<file path="config.mk">
export PLATFORM = ihp-sg13g2
export DESIGN_NAME = adder_input_stage
export DESIGN_NICKNAME = d
export VERILOG_FILES = /design/src/rtl/adder_input_stage.sv
export SDC_FILE = /design/constraint.sdc
export NUM_CORES = 1
export LEC_CHECK = 0
export ABC_CLOCK_PERIOD_IN_PS = 1700
export BUFFER_PORTS_ARGS = -buffer_cell sg13g2_buf_1
export CAP_MARGIN = 0
export CORE_ASPECT_RATIO = 0.9
export CORE_MARGIN = 20
export CORE_UTILIZATION = 28
export DETAILED_ROUTE_END_ITERATION = 10
export MAX_ROUTING_LAYER = Metal4
export PLACE_DENSITY = 0.5
export SYNTH_ARGS = -nofsm -noshare
export SYNTH_HDL_FRONTEND = slang
export SYNTH_SLANG_ARGS = --single-unit
</file>
<file path="constraint.sdc">
create_clock -name clk -period 1.7 [get_ports clk]
set_input_delay 0.085 -clock clk [delete_from_list [all_inputs] [get_ports clk]]
set_output_delay 0.085 -clock clk [all_outputs]
set_load 0.01 [all_outputs]
</file>
<file path="src/rtl/adder_input_stage.sv">
// Receiving end of the multiplier-to-adder handshake: captures an operand
// pair, adds it over a registered two-stage pipeline and reports the sum.
module adder_input_stage #(
    parameter int         WIDTH   = 32,
    parameter logic [4:0] CLR_CNT = 5'd0
) (
    input  logic             clk,
    input  logic             GlobalReset,
    input  logic             srdyi,
    input  logic [4:0]       count_global,
    input  logic [WIDTH-1:0] add1_i,
    input  logic [WIDTH-1:0] add2_i,
    output logic [WIDTH-1:0] sum_o,
    output logic             carry_o,
    output logic             srdyo,
    output logic [WIDTH-1:0] add_prev,
    output logic             busy,
    output logic             overrun
);

    typedef enum logic [1:0] {
        S_IDLE,
        S_ADD,
        S_DONE
    } state_t;

    state_t           r_state;
    logic [WIDTH-1:0] r_a;
    logic [WIDTH-1:0] r_b;
    logic [WIDTH:0]   w_sum;

    assign w_sum = {1'b0, r_a} + {1'b0, r_b};

    always_ff @(posedge clk) begin
        if (!GlobalReset) begin
            r_state  <= S_IDLE;
            r_a      <= '0;
            r_b      <= '0;
            sum_o    <= '0;
            carry_o  <= 1'b0;
            srdyo    <= 1'b0;
            add_prev <= '0;
            busy     <= 1'b0;
            overrun  <= 1'b0;
        end else begin
            srdyo <= 1'b0;
            // Frame-start clear; a DONE update below takes precedence.
            if (count_global == CLR_CNT) begin
                add_prev <= '0;
            end
            unique case (r_state)
                S_IDLE: begin
                    if (srdyi) begin
                        r_a     <= add1_i;
                        r_b     <= add2_i;
                        r_state <= S_ADD;
                        busy    <= 1'b1;
                    end else begin
                        busy    <= 1'b0;
                    end
                end
                S_ADD: begin
                    {carry_o, sum_o} <= w_sum;
                    srdyo   <= 1'b1;
                    r_state <= S_DONE;
                    busy    <= 1'b1;
                    if (srdyi) begin
                        overrun <= 1'b1;
                    end
                end
                S_DONE: begin
                    add_prev <= sum_o;
                    if (srdyi) begin
                        r_a     <= add1_i;
                        r_b     <= add2_i;
                        r_state <= S_ADD;
                        busy    <= 1'b1;
                    end else begin
                        r_state <= S_IDLE;
                        busy    <= 1'b0;
                    end
                end
                default: begin
                    r_state <= S_IDLE;
                    busy    <= 1'b0;
                end
            endcase
        end
    end

endmodule

</file>
**After elaboration in Yosys (flattened, before gate mapping)**

Index checks and enable logic that the tools add are counted.

- Flip-flop bits (word level): 134
- Logic and storage cells: 27

- Add/subtract/negate cells: 1
- Equal/unequal tests: 3
- Muxes and demuxes: 8
- Reductions and logical operators: 6

Operator list:

| operator | number |
|---|---|
| $mux 32 | 2 |
| $add 32x32->33 | 1 |
| $pmux 2 s3 | 1 |
| $logic_not 5->1 | 1 |
| $reduce_and 2->1 | 2 |
| $mux 1 | 3 |
| $eq 2x1->1 const B | 1 |
| $eq 2x2->1 const B | 1 |
| $logic_not 2->1 | 1 |
| $mux 2 | 1 |
| $ne 2x2->1 const B | 1 |
| $pmux 1 s2 | 1 |
| $reduce_bool 2->1 | 1 |
| $reduce_or 2->1 | 1 |

**Depth between registers and ports, before layout**

- Word-level depth: 3
- Mapped depth: 12

**Worst setup path before layout**

OpenSTA, ideal clock, no wires.

- Path type: reg-to-reg
- Start: register r_a[16]
- End: register carry_o
- Data arrival time: 1537 ps
- Required time: 1577 ps
- Slack: 40 ps
- Cell stages (with the launch flop): 13
- Clock period less this slack: 1660 ps
- Path through: dfrbpq_1 buf_1 xnor2_1 nor4_1 nand2b_1 or4_1 nand4_1 a21o_1 buf_2 a21o_1 a221oi_1 or3_1 a21oi_1

- Cells in the longest elaborated chain, start to end: 1

RTL lines:

| what | line | source |
|---|---|---|
| start, declared | 28 | `logic [WIDTH-1:0] r_a;` |
| start signal, assigned | 54 | `r_a <= add1_i;` |
| start signal, assigned | 74 | `r_a <= add1_i;` |
| $add 32x32->33 | 32 | `assign w_sum = {1'b0, r_a} + {1'b0, r_b};` |
| end signal, assigned | 63 | `{carry_o, sum_o} <= w_sum;` |
| end, declared | 14 | `output logic carry_o,` |

No other way between the ends.
A chain may end at the register's enable or synchronous reset.

**Worst setup path after layout**

- Start: register r_b[2]
- End: register sum_o[27]

- Cells in the longest elaborated chain, start to end: 1

RTL lines:

| what | line | source |
|---|---|---|
| start, declared | 29 | `logic [WIDTH-1:0] r_b;` |
| start signal, assigned | 55 | `r_b <= add2_i;` |
| start signal, assigned | 75 | `r_b <= add2_i;` |
| $add 32x32->33 | 32 |  |
| end signal, assigned | 63 |  |
| end, declared | 13 | `output logic [WIDTH-1:0] sum_o,` |

No other way between the ends.

==> results.md <==
* Min-delay worst type: in2reg
* Sequential fraction of the synthesis area at 48.5%
* Period utilization at 103%
* IO Port Bufs at ~140
* Rows at between 50 and 60
* Startpoint Class: flop
* Area growth syn-to-layout at 38.4%
* #FFs+latches synth at roughly 130
* Worst-margin pin slew at ~0.34 ns
* Root Buffer Master: buf_8
* Area fraction of the dominant cell type after synthesis at between 40% and 50%
* Pins over their fanout limit at 1
* Top cell type by total area after synthesis: dfrbpq_1
* DR vias at between 6000 and 7000
* TritonCTS clock tree: built
* Fmax achieved at 0.570 GHz
* Starting DRT DRC Count at about 190
* CTS H-tree depth at 5
* Critical path class: reg2reg
* Via density at just over 5
* Sink Count at between 100 and 150
* Max Cap Viol at 0
* Max-slew violations at 0
* VDD IR max at about 11 mV
* Drt first pass iters at 4
* CP cell instances: a22oi_1 > o21ai_1 > a221oi_1 > nor4_2 > a221oi_1 > o21ai_1 > nand2_1 > a221oi_1 > nor3_1 > nand3b_1
* Top Ports at 140
* Core footprint at ~47000 um2
* Routed WL per cell at roughly 23 um
* Overall Power at 9.27 mW
* Initial antenna violation count at 0
* Fin. Hold Viols at 0
* CP max stage delay at 0.25 ns
* Failing checks: max-fanout violations, negative setup slack
* # fillers at approximately 3000
* Multi-input combinational cell area at 6200 um2
* HPWL Detailed at 25.0 mm
* Initial Utilization at 28.7%
* Top fanout value on the critical path at 4
* CP top delay family: compound AO/OA/AOI/OAI gates
* Clk pin slew, worst setup/hold paths at roughly 0.03 ns
* Tap Cells at 0
* Setup Slack @ Placement at -0.0738 ns
* Crit path buf inv count at 0
* Die area at a little under 70000 um2
* WP data arrival at roughly 2.0 ns
* First-pass GRT wire length at between 40 and 50 mm
* Top cells by area, synth: dfrbpq_1 (49%), a21oi_1 (7.4%), nand2_1 (6.2%)
* Final layout net count at around 1400
* Worst Skew at about 0.012 ns
* Pwr/cell area at between 400 and 500 nW/um2
* CP required at just under 2 ns
* RSZ-0062 raised after global routing: yes
* Total wire length at ~32 mm
* Gpl congestion at between 0.6 and 0.7
* Leading cell types in the layout, fill and taps excluded: buf_1 (282), tiehi (134), dfrbpq_1 (126)
* Fraction of layout cells with a size suffix above 1 at under 10%
* Post-route setup slack at -0.0547 ns
* Slowest-stage cell, CP: nor4_2
* Run status: finished, violations left
* Pin count of the biggest net entering global routing at 17
* Worst-Skew Late Latency at between 0.3 and 0.4 ns
* Crit path time final at between 1.5 and 2 ns
* Register Area at 6580 um2
* Post-route DRC at 0
* Total CTS buffers at between 40 and 50
* Clock buffer depth at 3
* Count of different cell masters after synthesis at 33
* Final setup violating endpoints at 4
* Avg Cell Area, Syn at about 15 um2
* Die height at around 250 um
* Gr usage total at under 10%
* Rel. slew slack at roughly 87%
* Post-route ant nets at 0
* CP most frequent cell: a221oi_1
* Antenna fix cells at 0
* GRT overflow at 0
* Die width at ~270 um
* Critical Path Sink Type: flop
* Synthesized instance count at approximately 900
* Vias in the first global route at approximately 7700
* Leak Pwr at ~1900 nW
* Mapped Area at about 14000 um2
* Commonest non-fill, non-tap cell in the layout: buf_1
* Final core occ at 39.7%
* Number of synthesis warnings at 1
-- path summary, 6_finish.rpt --
path	start	depth (start not counted)	slack [ns]	to
setup / recovery	r_b[2]	10	-0.05	sum_o[27]
setup reg to reg	r_b[2]	10	-0.05	sum_o[27]
hold reg to reg	overrun	2	0.29	overrun
hold / removal	GlobalReset	3	0.07	sum_o[29]
-- metal layers --
metal	wire, um	GRT usage (%)	share of wire, %	vias up
Metal5	0	-	0	-
Metal1	-	-	-	3885
Metal4	131	0	0.42	0
Metal3	15700	11.4	50	31
Metal2	15700	13.4	50	2986
-- Yosys cell counts --
| cell | count |
|---|---|
| dfrbpq_1 | 134 |
| nand2_1 | 115 |
| a21oi_1 | 110 |
| nor2_1 | 87 |
| nand2b_1 | 70 |
| buf_1 | 60 |
| a22oi_1 | 42 |
| xnor2_1 | 40 |
| o21ai_1 | 34 |
| nor3_1 | 30 |
| inv_1 | 26 |
| a221oi_1 | 17 |
| xor2_1 | 15 |
| nand3_1 | 12 |
| a21o_1 | 11 |
| and2_1 | 10 |
| buf_8 | 10 |
| or2_1 | 8 |
| and3_1 | 7 |
| nor4_1 | 6 |
| buf_2 | 5 |
| nor2b_1 | 5 |
| nand3b_1 | 4 |
| nand4_1 | 4 |
| or3_1 | 4 |
| buf_4 | 2 |
| nor2_2 | 2 |
| nor4_2 | 2 |
| or4_1 | 2 |
| and4_2 | 1 |
| nand2_2 | 1 |
| nor3_2 | 1 |
| tiehi | 1 |
-- registers in the layout, summed over array words and instances, names as in the netlist --
signal / cells
r_b: 32
r_state: 2
r_a: 32
add_prev: 32
busy: 1
carry_o: 1
srdyo: 1
sum_o: 32
overrun: 1
-- cell families (layout without fill, tap and decap cells) --
logic type             count (synthesis)  count (layout)  share of synthesized area (%)
buffers and inverters                103             445                           6.56
AND/OR/NAND/NOR                      371             371                           23.1
flip-flops                           134             134                           48.5
other                                  1             134                         0.0536
AO/OA/AOI/OAI                        214             214                           15.9
XOR/XNOR                              55              55                           5.90
-- worst register-to-register path: cells and delay by family, from the launching register on --
| family | cells | stage delay [ns] |
|---|---|---|
| AO/OA/AOI/OAI | 6 | 0.96 |
| flip-flops | 1 | 0.19 |
| AND/OR/NAND/NOR | 4 | 0.49 |
-- where the power goes --
group,switching [mW],internal (mW)
logic,0.396,0.363
registers,0.0878,4.44
clock network,1.19,2.80
-- repair_timing --
item / 4_1_cts / 5_1_grt
setup buffers: 2 / 10
hold buffers: 65 / 0
hold endpoints to repair: 65 / 0
pin swaps: 16 / 33
resized for setup: 9 / 28
endpoints found under the setup margin: 11 / 21
gates cloned: 0 / 0
-- metrics by stage --
| step | cell area (um2) | TNS, ns | cells | hold slack (ns) |
|---|---|---|---|---|
| 2_1_floorplan | 14500 | 0 | 1011 | 0.191 |
| 3_3_place_gp | 15900 | -0.192 | 1221 | 0.249 |
| 3_5_place_dp | 15900 | -0.229 | 1221 | 0.251 |
| 4_1_cts | 18600 | -0.212 | 1343 | 0.0570 |
| 5_1_grt | 18700 | -2.18 | 1353 | 0.0889 |
| 6_report | 18700 | -0.111 | 1353 | 0.0736 |
-- area by class of cell --
cell class	instances	share of cell area, %
inverters	26	0.755
clock inverters	6	0.174
clock buffers	49	8.03
multi-input cells	640	33.1
repair buffers	364	17.6
tie cells	134	5.19
flip-flops and latches	134	35.1
(Power assumes the default switching activity.)
